## src/rtl/fpmul_pkg.sv

```systemverilog
// Shared constants and FSM encoding for the floating-point multiplier arbiter.
// Holds the default sizing and the canonical quiet NaN returned when an operation is abandoned.
package fpmul_pkg;

    localparam int N_REQ_DEF   = 4;
    localparam int TIMEOUT_DEF = 32;

    localparam logic [31:0] QNAN = 32'h7FC0_0000;

    typedef enum logic [2:0] {
        S_IDLE    = 3'd0,
        S_LOAD    = 3'd1,
        S_ISSUE   = 3'd2,
        S_WAIT    = 3'd3,
        S_RESP    = 3'd4,
        S_RECOVER = 3'd5
    } state_t;

    // Port-index width; a single-port build still needs a one-bit index.
    function automatic int idx_width(input int n);
        return (n > 1) ? $clog2(n) : 1;
    endfunction

endpackage

```

## src/rtl/rr_arbiter.sv

```systemverilog
// Combinational round-robin picker: first requesting port after last_grant, wrapping.
// The loop runs from the farthest candidate down so the nearest one is assigned last and wins.
module rr_arbiter
    import fpmul_pkg::*;
#(
    parameter int N_REQ = N_REQ_DEF,
    parameter int IW    = idx_width(N_REQ)
) (
    input  logic [N_REQ-1:0] req,
    input  logic [IW-1:0]    last_grant,
    output logic             valid,
    output logic [IW-1:0]    winner
);

    logic [IW:0]   sum;
    logic [IW-1:0] idx;

    always_comb begin
        valid  = 1'b0;
        winner = '0;
        sum    = '0;
        idx    = '0;
        for (int k = N_REQ; k >= 1; k--) begin
            sum = {1'b0, last_grant} + (IW+1)'(k);
            if (sum >= (IW+1)'(N_REQ)) begin
                sum = sum - (IW+1)'(N_REQ);
            end
            idx = sum[IW-1:0];
            if (req[idx]) begin
                valid  = 1'b1;
                winner = idx;
            end
        end
    end

endmodule

```

## src/rtl/fpmul_arbiter.sv

```systemverilog
// Shares one external FP multiplier between N_REQ requesters, one operation at a time,
// with a WAIT-state watchdog that resets the multiplier and answers with a quiet NaN.
//
//   state     | meaning
//   ----------+------------------------------------------------------------
//   IDLE      | no operation; pick a round-robin winner when any req is high
//   LOAD      | ack[winner] high, operands on mul_op1/mul_op2 settling
//   ISSUE     | mul_ready high for one cycle, watchdog counter cleared
//   WAIT      | waiting for mul_done, counter running toward TIMEOUT-1
//   RESP      | rsp_valid[winner] with the captured product
//   RECOVER   | mul_rst, rsp_valid[winner] with QNAN, err latched
module fpmul_arbiter
    import fpmul_pkg::*;
#(
    parameter int N_REQ   = N_REQ_DEF,
    parameter int TIMEOUT = TIMEOUT_DEF
) (
    input  logic                  clk,
    input  logic                  rst,
    input  logic [N_REQ-1:0]      req,
    input  logic [32*N_REQ-1:0]   op_a,
    input  logic [32*N_REQ-1:0]   op_b,
    output logic [N_REQ-1:0]      ack,
    output logic [N_REQ-1:0]      rsp_valid,
    output logic [31:0]           rsp_res,
    output logic                  busy,
    output logic                  err,
    output logic                  mul_rst,
    output logic                  mul_ready,
    output logic [31:0]           mul_op1,
    output logic [31:0]           mul_op2,
    input  logic [31:0]           mul_res,
    input  logic                  mul_done
);

    localparam int IW = idx_width(N_REQ);
    localparam int CW = $clog2(TIMEOUT) + 1;
    localparam logic [CW-1:0] CNT_LAST = CW'(TIMEOUT - 1);

    state_t        state;
    logic [IW-1:0] last_grant;
    logic [IW-1:0] winner_q;
    logic [IW-1:0] rr_winner;
    logic          rr_valid;
    logic [CW-1:0] cnt;
    logic          rec_q;
    logic [31:0]   sel_a;
    logic [31:0]   sel_b;

    rr_arbiter #(
        .N_REQ (N_REQ),
        .IW    (IW)
    ) u_rr (
        .req        (req),
        .last_grant (last_grant),
        .valid      (rr_valid),
        .winner     (rr_winner)
    );

    assign sel_a = op_a[32*rr_winner +: 32];
    assign sel_b = op_b[32*rr_winner +: 32];

    // The multiplier is held in reset whenever the arbiter is, not only on a timeout.
    assign mul_rst = rst | rec_q;

    always_ff @(posedge clk or posedge rst) begin
        if (rst) begin
            state      <= S_IDLE;
            last_grant <= IW'(N_REQ - 1);
            winner_q   <= '0;
            cnt        <= '0;
            rec_q      <= 1'b0;
            ack        <= '0;
            rsp_valid  <= '0;
            rsp_res    <= '0;
            busy       <= 1'b0;
            err        <= 1'b0;
            mul_ready  <= 1'b0;
            mul_op1    <= '0;
            mul_op2    <= '0;
        end else begin
            case (state)
                S_IDLE: begin
                    if (rr_valid) begin
                        state      <= S_LOAD;
                        winner_q   <= rr_winner;
                        last_grant <= rr_winner;
                        ack        <= N_REQ'(1) << rr_winner;
                        mul_op1    <= sel_a;
                        mul_op2    <= sel_b;
                        busy       <= 1'b1;
                    end
                end
                S_LOAD: begin
                    ack       <= '0;
                    mul_ready <= 1'b1;
                    state     <= S_ISSUE;
                end
                S_ISSUE: begin
                    mul_ready <= 1'b0;
                    cnt       <= '0;
                    state     <= S_WAIT;
                end
                S_WAIT: begin
                    // A completion on the final counted cycle still counts as success.
                    if (mul_done) begin
                        rsp_valid <= N_REQ'(1) << winner_q;
                        rsp_res   <= mul_res;
                        state     <= S_RESP;
                    end else if (cnt == CNT_LAST) begin
                        rsp_valid <= N_REQ'(1) << winner_q;
                        rsp_res   <= QNAN;
                        err       <= 1'b1;
                        rec_q     <= 1'b1;
                        state     <= S_RECOVER;
                    end else if (cnt != '1) begin
                        cnt <= cnt + CW'(1);
                    end
                end
                S_RESP, S_RECOVER: begin
                    rsp_valid <= '0;
                    rsp_res   <= '0;
                    rec_q     <= 1'b0;
                    busy      <= 1'b0;
                    state     <= S_IDLE;
                end
                default: begin
                    state <= S_IDLE;
                end
            endcase
        end
    end

endmodule

```

## config.mk

```make
export PLATFORM = asap7
export DESIGN_NAME = fpmul_arbiter
export DESIGN_NICKNAME = d
export VERILOG_FILES = /design/src/rtl/fpmul_pkg.sv /design/src/rtl/rr_arbiter.sv /design/src/rtl/fpmul_arbiter.sv
export SDC_FILE = /design/constraint.sdc
export NUM_CORES = 1
export LEC_CHECK = 0
export ABC_CLOCK_PERIOD_IN_PS = 670
export BUFFER_PORTS_ARGS = -buffer_cell BUFx2_ASAP7_75t_R
export CAP_MARGIN = 40
export CORE_ASPECT_RATIO = 1.2
export CORE_MARGIN = 2.5
export CORE_UTILIZATION = 25
export CORNER = TC
export CTS_CLUSTER_SIZE = 20
export DETAILED_ROUTE_END_ITERATION = 6
export SLEW_MARGIN = 10
export SYNTH_ARGS = -nofsm -noshare
export SYNTH_HDL_FRONTEND = slang
export SYNTH_SLANG_ARGS = --single-unit
```

## constraint.sdc

```tcl
# times in ps, capacitances in fF
create_clock -name clk -period 670 [get_ports clk]
set_input_delay 33.5 -clock clk [delete_from_list [all_inputs] [get_ports clk]]
set_output_delay 33.5 -clock clk [all_outputs]
set_load 5 [all_outputs]
```

; ---- Word level (Yosys, flattened, before mapping)
; Cells that the tools add are included.
[word_totals]
regBits = 121
input_bits = 295
out_inout_bits = 108
elab_cells = 106
[classes]
add_sub_neg = 9
n_lt_le_gt_ge = 8
n_eq_ne = 13
n_shift = 4
n_mux = 42
n_bitwise = 2
n_reduce_logical = 15
[op_table]
columns = operator, n
row1 = 128-bit by 8-bit variable part select with 32-bit output, 2
row2 = 32-bit two-way mux, 2
row3 = 32-bit one-hot mux with 2 select lines, 1
row4 = 6-bit two-way mux, 3
row5 = 2-bit two-way mux, 8
row6 = 4-bit one-hot mux with 2 select lines, 2
row7 = 3-bit >= comparator (second input constant), 4
row8 = 2-bit by 3-bit less-than comparator with 1-bit output (second input constant), 4
row9 = 4-bit two-way mux, 3
row10 = 3-bit one-hot mux with 4 select lines, 1
row11 = 6-bit one-hot mux with 2 select lines, 1
row12 = 1-bit two-way mux, 11
row13 = 2-bit != test (second input constant), 5
row14 = 2-bit AND reduction, 5
row15 = 2-bit nonzero test, 5
row16 = 3-bit two-way mux, 3
row17 = 1-bit binary-select mux with 2-bit select, 4
row18 = 1-bit by 2-bit << shifter with 4-bit output (first input constant), 2
row19 = 2-bit by 1-bit subtractor with 2-bit output (second input constant), 4
row20 = 2-bit by 2-bit adder with 3-bit output (second input constant), 2
row21 = 6-bit by 1-bit adder with 6-bit output (second input constant), 1
row22 = 3-bit by 2-bit == test with 1-bit output (second input constant), 2
row23 = 3-bit == test (second input constant), 2
row24 = 6-bit by 5-bit == test with 1-bit output (second input constant), 1
row25 = other kinds (12), 15

; ---- Longest topological paths before layout
; Gate-level depths: netlist of the first run.
[logic_depth]
word_depth = 12
ltp_mapped = 8
mapped_depth_nobuf = 5

; ---- By module
; From an unflattened synthesis of the first run, not the netlist that was laid out.
[hier_totals]
cells_unflattened = 955
hier_area_um2 = 114.730
[by_module_without_submodules]
columns = module, instances, cells_each, area_each_um2, seq_area_each_um2
row1 = fpmul_arbiter, 1, 939, 113.432, 45.869
row2 = rr_arbiter, 1, 16, 1.298, 0.000

; ---- Worst setup path after synthesis of the first run
; No wires, ideal clock.
[synth_timing]
kind = input to output
from = input port rst
to = output port mul_rst
arrival_time_ps = 503.0
t_required_ps = 636.5
slack_ps = 133.5
cell_stages = 2
path_buffers = 0
cell_sequence = INVx1 NAND2x1
[synth_via]
elab_chain_len = 1
[synth_lines]
columns = element, line
row1 = from (decl), fpmul_arbiter.sv:19  ; input logic rst,
row2 = 1-bit OR, fpmul_arbiter.sv:64  ; assign mul_rst = rst | rec_q;
row3 = to (decl), fpmul_arbiter.sv:28  ; output logic mul_rst,
; Every way passes these cells.

; ---- Worst setup path after layout of the first run
[layout_timing]
from = register last_grant[1]
to = register mul_op1[11]
[layout_via]
elab_chain_len = 10
word_cells_on_any_way = 34
classes_between = add/sub (8) / order compare (4) / shift (1) / mux (20) / reduce/logical (1)
[layout_lines]
columns = element, line
row1 = from (decl), fpmul_arbiter.sv:41  ; logic [IW-1:0] last_grant;
row2 = from (signal assigned), fpmul_arbiter.sv:69  ; last_grant <= IW'(N_REQ - 1);
row3 = from (signal assigned), fpmul_arbiter.sv:87  ; last_grant <= rr_winner;
row4 = 2-bit by 3-bit adder with 3-bit output, rr_arbiter.sv:24  ; sum = {1'b0, last_grant} + (IW+1)'(k);
row5 = 3-bit >= comparator or 2-bit by 1-bit subtractor with 2-bit output (tied branches), "rr_arbiter.sv:25, rr_arbiter.sv:26"
row6 = 2-bit two-way mux, rr_arbiter.sv:25  ; if (sum >= (IW+1)'(N_REQ)) begin
row7 = 1-bit binary-select mux with 2-bit select, rr_arbiter.sv:29  ; if (req[idx]) begin
row8 = 1-bit two-way mux (not written as such), rr_arbiter.sv:29
row9 = 2-bit two-way mux or 1-bit two-way mux (tied branches) (4 in a row), rr_arbiter.sv:29
row10 = 128-bit by 8-bit variable part select with 32-bit output or 2-bit AND reduction (tied branches), -
row11 = to (signal assigned), fpmul_arbiter.sv:89  ; mul_op1 <= sel_a;
row12 = to (decl), fpmul_arbiter.sv:30  ; output logic [31:0] mul_op1,
; Several ways; a longest one is shown, not always the timed one. The select of a mux whose other input is x is not followed.
; A chain may end at the register's enable or synchronous reset.

==> results of run 1 <==
[routing by layer]
metal  GRT usage (%)  vias up
M1                 -     4119
M2              12.5     5826
M6                 0        0
M4              6.44      235
M7                 0        -
M3              13.4      876
M5              4.06        2
[cells by family (layout without fill, tap and decap cells)]
group,Yosys count,in the layout,synth area share [%]
simple gates,220,220,16.6
compound gates,280,280,32.9
buf+inv,204,736,11.3
flops,121,121,39.2
other cells,1,121,0.0374
[what timing repair did]
action,CTS,global route
setup buffers,0,0
endpoints found under the hold margin,125,0
hold buffers,166,0
endpoints found under the setup margin,0,0
[power by group through the flow]
stage / clock, mW / combinational [mW] / sequential (mW)
3_3_place_gp: 0 / 0.960 / 0.405
3_5_place_dp: 0 / 0.974 / 0.406
2_1_floorplan: 0 / 0.813 / 0.394
5_1_grt: 0.327 / 1.12 / 0.407
6_report: 0.313 / 1.07 / 0.402
4_1_cts: 0.319 / 1.07 / 0.402
[synth_stat cells, drive strengths merged]
cell / number
BUF: 80
NOR2: 8
OR4: 3
TIEHI: 1
AO221: 66
AOI21: 4
OA211: 11
OA31: 65
OAI21: 8
OA21: 14
AO32: 4
NAND2: 13
OAI22: 1
OR2: 4
AO21: 105
DFFASRHQN: 121
OR3: 6
AND2: 26
AND4: 3
AOI221: 2
INV: 124
AND3: 156
OR5: 1
[worst max-delay path, stage by stage, from the launching register on]
cell         delay, ps
DFFASRHQNx1         92
OA211x2             63
OAI21x1             88
BUFx6f              55
AO221x1             46
OA31x2              27
BUFx2               17
[per-stage QoR]
step	hold slack (ps)	worst slack (ps)
after floorplan	49.7	134
after global placement	56.8	261
after detailed placement	57.5	257
after CTS	0.00804	236
after global routing	0.136	212
final	4.59	220
[cell type report]
class	count	area, µm²
Clock buffer	21	6.01
Clock inverter	11	1.27
Fill cell	2155	293
Inverter	124	5.45
Multi-Input combinational cell	500	58.0
Sequential cell	121	45.9
Tap cell	174	5.07
Tie cell	121	5.29
Timing Repair Buffer	580	43.2
[state kept, by name, indices dropped and copies added, names as in the netlist]
signal	cells
mul_op1	32
winner_q	2
busy	1
last_grant	2
rsp_res	32
cnt	6
err	1
mul_op2	32
mul_ready	1
ack	4
rec_q	1
rsp_valid	4
state	3
[path summary, 6_finish.rpt]
| kind | startpoint | to | depth (start not counted) |
|---|---|---|---|
| max reg2reg | last_grant[1]$_DFFE_PP1P_ | mul_op1[11]$_DFFE_PP0P_ | 6 |
| min | mul_res[29] | rsp_res[29]$_DFFE_PP0P_ | 3 |
| max | last_grant[1]$_DFFE_PP1P_ | mul_op1[11]$_DFFE_PP0P_ | 6 |
| min in group asynchronous | rst | rsp_res[12]$_DFFE_PP0P_ | 4 |
| min reg2reg | rsp_valid[3]$_DFFE_PP0P_ | rsp_valid[3]$_DFFE_PP0P_ | 1 |
| max in group asynchronous | rst | last_grant[1]$_DFFE_PP1P_ | 5 |
==> metrics.txt, run 1 <==
outcome=complete, no violations; area grow syn2layout=45.3%; Clk pwr share=17.5%; WL M2=1320 µm; Comb power frac=approximately three fifths; critical path endpoint category=register; Post-Syn Instances=826; M4 Routed Length=around 800 µm; Sw Share=41.0%; RD Place Congestion=0.556; Post-Place Cells=1454; Pint=1.05 mW; most common cell after layout, fill and taps aside=BUFx2; Yosys reg bits=121; Peak supply drop=3.16 mV; crit path kind=register to register; post-synthesis sequential area ratio=39.2%; most frequent cells in the layout=BUFx2 (568), AND3x1 (156), INVx1 (123); PD cells=10500 nW/µm²; Residual DRC=0; PortBufs=between 400 and 500; wire length per cell=2.69 µm; die width=24.8 µm; Synth area leaders=DFFASRHQNx1 (39%), OA31x2 (12%), AND3x1 (12%); area fraction of the dominant cell type after synthesis=39.2%; total CTS buffers=17; maxcap violations=0; total track usage=7.31%; Remaining Overflow, GRT=0; sequential power share=around 23%; H-tree levels=4; Synth Cell Area=117 µm²; Pre-antenna DRT Iters=4; M3 wire len=between 1500 and 2000 µm; Cell variety after synth=29; NetSw=0.730 mW; DR vias/cell=6.69; non-filler instance count after layout=1652; Req. time, crit path=729 ps; Worst slew margin=16.6%; Final Power=1.78 mW; hpwl dp=around 3400 µm; Final Cycle Share=67.1%; Slew @ Worst Pin=267 ps; Final Hold Viols=0; CTS tree=built; cell taking the most area after synthesis=DFFASRHQNx1; first-pass GRT wire length=around 6300 µm; CP max FO=60; Clock Tree Root=BUFx8; Detailed Route Iter0 Violations=311; LEAKAGE=121 nW; Post-Syn Area per Cell=0.142 µm²; Die ar.=711 µm²; post_cts resized=0; min cycle time layout=approximately 450 ps; die height=28.7 µm; clock sinks=121; Max Slew Vio Count=0; Worst Hold Class=input port to register; final core utilization=36.7%; DRT antenna net count=0; RSZ-0062 raised after global routing=false; starting density of the core=25.3%; worst skew pair latency=80 ps; Worst-path clk slew=12 ps; startpoint types=register; clock tree buffer depth=2; # IOs=403; reg2reg setup slack=around 220 ps; share of post-route cells with drive strength above 1=approximately 50%; NumNets Final=1760; ANT cells=0; Setup Skew=~6.4 ps; number of cell rows=87; Core Area=463 µm²; vias in the first global route=between 10000 and 15000; endpoints failing setup=0; FMAX=between 2 and 2.5 GHz; Design Area, Final=170 µm²; DR top layer=M6; Worst EP arrival=509 ps; via count=between 10000 and 15000; Yosys warnings=1; DRT Wirelength=4440 µm; total placed instance area=about 150 µm²; largest net degree at the start of global routing=about 110; Setup TNS=0 ps
Note: power is estimated with default switching activity, not from simulation.
==> run 2: changes to the inputs <==
--- a/config.mk
+++ b/config.mk
@@ -5,7 +5,7 @@
 export SDC_FILE = /design/constraint.sdc
 export NUM_CORES = 1
 export LEC_CHECK = 0
-export ABC_CLOCK_PERIOD_IN_PS = 670
+export ABC_CLOCK_PERIOD_IN_PS = 430
 export BUFFER_PORTS_ARGS = -buffer_cell BUFx2_ASAP7_75t_R
 export CAP_MARGIN = 40
 export CORE_ASPECT_RATIO = 1.2
==> constraint.sdc (replaced) <==
# times in ps, capacitances in fF
create_clock -name clk -period 430 [get_ports clk]
set_input_delay 21.5 -clock clk [delete_from_list [all_inputs] [get_ports clk]]
set_output_delay 21.5 -clock clk [all_outputs]
set_load 5 [all_outputs]
==> run 2 against run 1 <==
- clock skew rose by 0.33 ps
- fmax up 18%
- sequential share of layout area down 1.7 points
- setup slack worse by 170 ps
- worst hold slack improved by 1.6 ps
- critical path depth up 1
- power up 57%
- critical endpoint is now mul_op2[8]$_DFFE_PP0P_
- largest power group unchanged
==> metrics.txt, run 2 (same netlist as run 1, synthesis figures left out) <==
Peak supply drop=3.99 mV; Worst-path clk slew=13 ps; Final Hold Viols=0; area of the multi-input gates=about 58 µm²; Cell Chain, Critical Path=OA211x2, OAI21x1, BUFx3, AND3x1, OA31x2, BUFx2, BUFx2; Worst EP arrival=441 ps; vias in the first global route=11100; Slew @ Worst Pin=roughly 230 ps; RSZ-0062 raised after global routing=false; Top delay family on crit path=compound AO/OA/AOI/OAI gates; RD Place Congestion=around 0.55; M2 usage=13.2%; wire length per cell=roughly 2.5 µm; starting density of the core=25.3%; CP max stage delay=92 ps; Max Slew Vio Count=0; Post-CTS Setup Bufs=0; total track usage=7.55%; total CTS buffers=17; fin worst setup slack=slightly below 50 ps; outcome=complete, no violations; Core Area=around 460 µm²; startpoint types=register; DRT antenna net count=0; top flop regs=mul_op1 (32), mul_op2 (32), rsp_res (32); min cycle time layout=380 ps; largest net degree at the start of global routing=68; CP max FO=30; critical path endpoint category=register; clock tree buffer depth=2; number of cell rows=87; R2R depth=7; Setup TNS=0 ps; Req. time, crit path=just under 500 ps; Pre-antenna DRT Iters=4; slowest stage cell, crit path=DFFASRHQNx1; Clock Tree Root=BUFx8; endpoints failing setup=0; ANT cells=0; most frequent cell on the critical path=BUFx2; area grow syn2layout=55.0%; M3 Use GR=14.3%; Die ar.=711 µm²; Worst Hold Class=input port to register; clock sinks=~120; hold path cells=4; final core utilization=about 39%; LEAKAGE=roughly 130 nW; share of post-route cells with drive strength above 1=56.4%; Detailed Route Iter0 Violations=255; GRT busiest layer=M3; crit path kind=register to register; FILL cells=around 2100; most common cell after layout, fill and taps aside=BUFx2; FMAX=between 2 and 3 GHz; Residual DRC=0; PortBufs=402; hpwl dp=3340 µm; NumNets Final=1926; most frequent cells in the layout=BUFx2 (731), AND3x1 (156), INVx1 (123); # IOs=slightly above 400; die height=28.7 µm; maxcap violations=0; Remaining Overflow, GRT=0; FF+latch area=45.9 µm²; M4 Use GR=approximately 6.3%; die width=about 25 µm; DR vias/cell=6.60; Worst slew margin=29.1%; first-pass GRT wire length=6600 µm; worst skew pair latency=around 80 ps; CTS tree=built; Setup Skew=6.70 ps; via count=12000; Final Cycle Share=88.4%; post-place setup slack=85.4 ps; PD cells=15500 nW/µm²; CP Depth=7; DRT Wirelength=approximately 4600 µm; H-tree levels=4; WP buf/inv=3
## run 2: where the power goes
| group | internal (mW) | switching (mW) | leakage [nW] |
|---|---|---|---|
| Sequential | 0.560 | 0.0672 | 21.1 |
| Combinational | 0.799 | 0.907 | 99.8 |
| Clock | 0.300 | 0.172 | 10.2 |
| Total | 1.66 | 1.15 | 131 |
## run 2: area by class of cell
cell class	count	area share [%]
multi-input combinational	500	31.9
timing repair buffer	746	30.3
sequential	121	25.3
clock buffer	22	3.29
inverter	124	3.01
tie	121	2.92
tap	174	2.80
clock inverter	10	0.458
## run 2: what timing repair did
item | CTS | global route
hold buffers | 299 | 28
gates resized for setup | 0 | 0
endpoints found under the hold margin | 142 | 28
## run 2: metal layers
metal	vias up	wire, µm
M6	0	0
M4	232	847
M3	1017	2050
M1	4451	-
M5	0	337
M7	-	0
M2	6290	1370
## run 2: per-stage QoR
step | hold slack [ps] | cells | instance area (µm²) | power, mW
floorplan | 37.7 | 946 | 122 | 1.88
global route | 2.33 | 1818 | 182 | 2.91
finish | 6.20 | 1818 | 182 | 2.81
global placement | 50.4 | 1459 | 151 | 2.14
detailed placement | 50.9 | 1459 | 151 | 2.15
CTS | -8.00 | 1790 | 179 | 2.82
## run 2: final timing paths
kind,startpoint,endpoint,slack [ps]
setup / recovery,last_grant[1]$_DFFE_PP1P_,mul_op2[8]$_DFFE_PP0P_,50
hold / removal,op_b[110],mul_op2[14]$_DFFE_PP0P_,6
setup reg to reg,last_grant[1]$_DFFE_PP1P_,mul_op2[8]$_DFFE_PP0P_,50
hold reg to reg,rsp_valid[3]$_DFFE_PP0P_,rsp_valid[3]$_DFFE_PP0P_,57
max in group asynchronous,rst,mul_op1[30]$_DFFE_PP0P_,290
min in group asynchronous,rst,rsp_res[11]$_DFFE_PP0P_,14
## run 2: worst min-delay path: stages
cell	delay (ps)
BUFx2	15
AO221x1	24
OA31x2	23
BUFx2	17
==> run 3: changes to the inputs <==
--- a/config.mk
+++ b/config.mk
@@ -8,12 +8,13 @@
 export ABC_CLOCK_PERIOD_IN_PS = 430
 export BUFFER_PORTS_ARGS = -buffer_cell BUFx2_ASAP7_75t_R
 export CAP_MARGIN = 40
-export CORE_ASPECT_RATIO = 1.2
 export CORE_MARGIN = 2.5
 export CORE_UTILIZATION = 25
 export CORNER = TC
 export CTS_CLUSTER_SIZE = 20
 export DETAILED_ROUTE_END_ITERATION = 6
+export GPL_ROUTABILITY_DRIVEN = 0
+export HOLD_SLACK_MARGIN = 3.0
 export SLEW_MARGIN = 10
 export SYNTH_ARGS = -nofsm -noshare
 export SYNTH_HDL_FRONTEND = slang
==> run 3 against run 2 <==
- cell area up 3.1%
- final cell count up 3.0%
- largest cell class is now non-clock buffers
- first-iteration DRC count up 21%
- sequential share of layout area down 0.75 points
- critical path depth up 1
- non-clock buffer count up 71
- power up 4.8%
- die area down 0.12%
==> metrics.txt, run 3 (same netlist as run 1, synthesis figures left out) <==
outcome=complete, no violations; clock tree buffer depth=2; ANT cells=0; Design Area, Final=187 µm²; Residual DRC=0; vias in the first global route=11200; final core utilization=between 40% and 50%; share of post-route cells with drive strength above 1=58.2%; Detailed Route Iter0 Violations=309; slowest stage cell, crit path=DFFASRHQNx1; H-tree levels=4; Worst slew margin=48.0%; endpoints failing setup=0; LEAKAGE=139 nW; CTS tree=built; # IOs=403; Pint=1.77 mW; Crit. Startpoint=last_grant[1]$_DFFE_PP1P_; Post-Place Cells=about 1400; CP Depth=8; DR vias/cell=6.56; M3 wire len=2010 µm; non-filler instance count after layout=~1900; total track usage=7.68%; WL M2=1470 µm; Die ar.=710 µm²; hold path cells=4; most frequent cells in the layout=BUFx2 (797), AND3x1 (156), INVx1 (123); worst r2r src=last_grant[1]$_DFFE_PP1P_; worst hold margin=between 7 and 8 ps; via count=around 12000; startpoint types=register; Max Slew Vio Count=0; NetSw=1.17 mW; Cell Chain, Critical Path=AOI21x1, AO221x2, BUFx6f, AND2x2, AO221x1, OA31x2, BUFx2, BUFx2; Setup TNS=0 ps; Pre-antenna DRT Iters=4; R2R depth=8; Sw Share=40.0%; number of cell rows=79; maxcap violations=0; Clk pwr share=16.8%; critical path endpoint category=register; hpwl dp=3430 µm; DRT Wirelength=4740 µm; Clock Tree Root=BUFx8; most frequent cell on the critical path=BUFx2; top flop regs=mul_op1 (32), mul_op2 (32), rsp_res (32); min-delay src=op_b[113]; crit path kind=register to register; Peak supply drop=6.84 mV; Final Hold Viols=0; M4 Routed Length=874 µm; die width=around 27 µm; WP buf/inv=3; largest net degree at the start of global routing=68; Worst Hold Class=input port to register; starting density of the core=25.4%; NumNets Final=1997; Final Cycle Share=88.9%; total placed instance area=roughly 150 µm²; DRT antenna net count=0; Top delay family on crit path=compound AO/OA/AOI/OAI gates; Comb power frac=61.9%; total CTS buffers=17; CP max FO=45; min cycle time layout=382 ps; PD cells=15700 nW/µm²; post_cts resized=0; Core Area=461 µm²; fin worst setup slack=47.7 ps; post-place setup slack=88.0 ps; worst skew pair latency=around 80 ps; Remaining Overflow, GRT=0; Slew @ Worst Pin=166 ps; Final Power=approximately 2.9 mW; Worst EP arrival=448 ps; die height=~27 µm; FMAX=2.62 GHz; Worst-path clk slew=13 ps; Req. time, crit path=approximately 500 ps; PortBufs=between 400 and 500; most common cell after layout, fill and taps aside=BUFx2; area grow syn2layout=59.8%; CP max stage delay=92 ps; sequential power share=21.3%; Setup Skew=8.23 ps; clock sinks=121; wire length per cell=approximately 2.5 µm; RSZ-0062 raised after global routing=false; first-pass GRT wire length=6590 µm
## run 3: per-layer routing
layer	track usage (%)	vias to the layer above	part of all wire, %
M6	0	2	0
M5	4.40	4	8.2
M3	13.6	1001	42
M7	0	-	0
M2	13.7	6455	31
M4	6.58	238	18
M1	-	4593	-
## run 3: timing repair
action,4_1_cts,5_1_grt
hold buffers,297,96
setup buffers,0,0
hold endpoints to repair,215,54
## run 3: path summary, 6_finish.rpt
check,endpoint,slack [ps]
setup / recovery,mul_op1[24]$_DFFE_PP0P_,48
hold / removal,mul_op2[17]$_DFFE_PP0P_,8
setup reg to reg,mul_op1[24]$_DFFE_PP0P_,48
hold reg to reg,rsp_valid[2]$_DFFE_PP0P_,56
max in group asynchronous,last_grant[0]$_DFFE_PP1P_,333
min in group asynchronous,rsp_res[2]$_DFFE_PP0P_,20
## run 3: power by group through the flow
stage          Sequential (mW)  Clock (mW)  Combinational [mW]
4_1_cts                  0.627       0.501                1.73
5_1_grt                  0.635       0.514                1.90
3_5_place_dp             0.632           0                1.53
2_1_floorplan            0.613           0                1.27
6_report                 0.626       0.493                1.82
3_3_place_gp             0.630           0                1.52
## run 3: worst reg2reg max path, stage delays in order, from the launching register on
cell,delay [ps]
DFFASRHQNx1,92
AOI21x1,38
AO221x2,58
BUFx6f,43
AND2x2,53
AO221x1,27
OA31x2,27
BUFx2,17
BUFx2,16
## run 3: final cells by class
class | instances | area (µm²)
Clock buffer | 24 | 6.42
Fill cell | 2126 | 274
Clock inverter | 8 | 0.700
Tap cell | 158 | 4.61
Multi-Input combinational cell | 500 | 58.0
Timing Repair Buffer | 817 | 60.8
Inverter | 124 | 5.45
Tie cell | 121 | 5.29
Sequential cell | 121 | 45.9
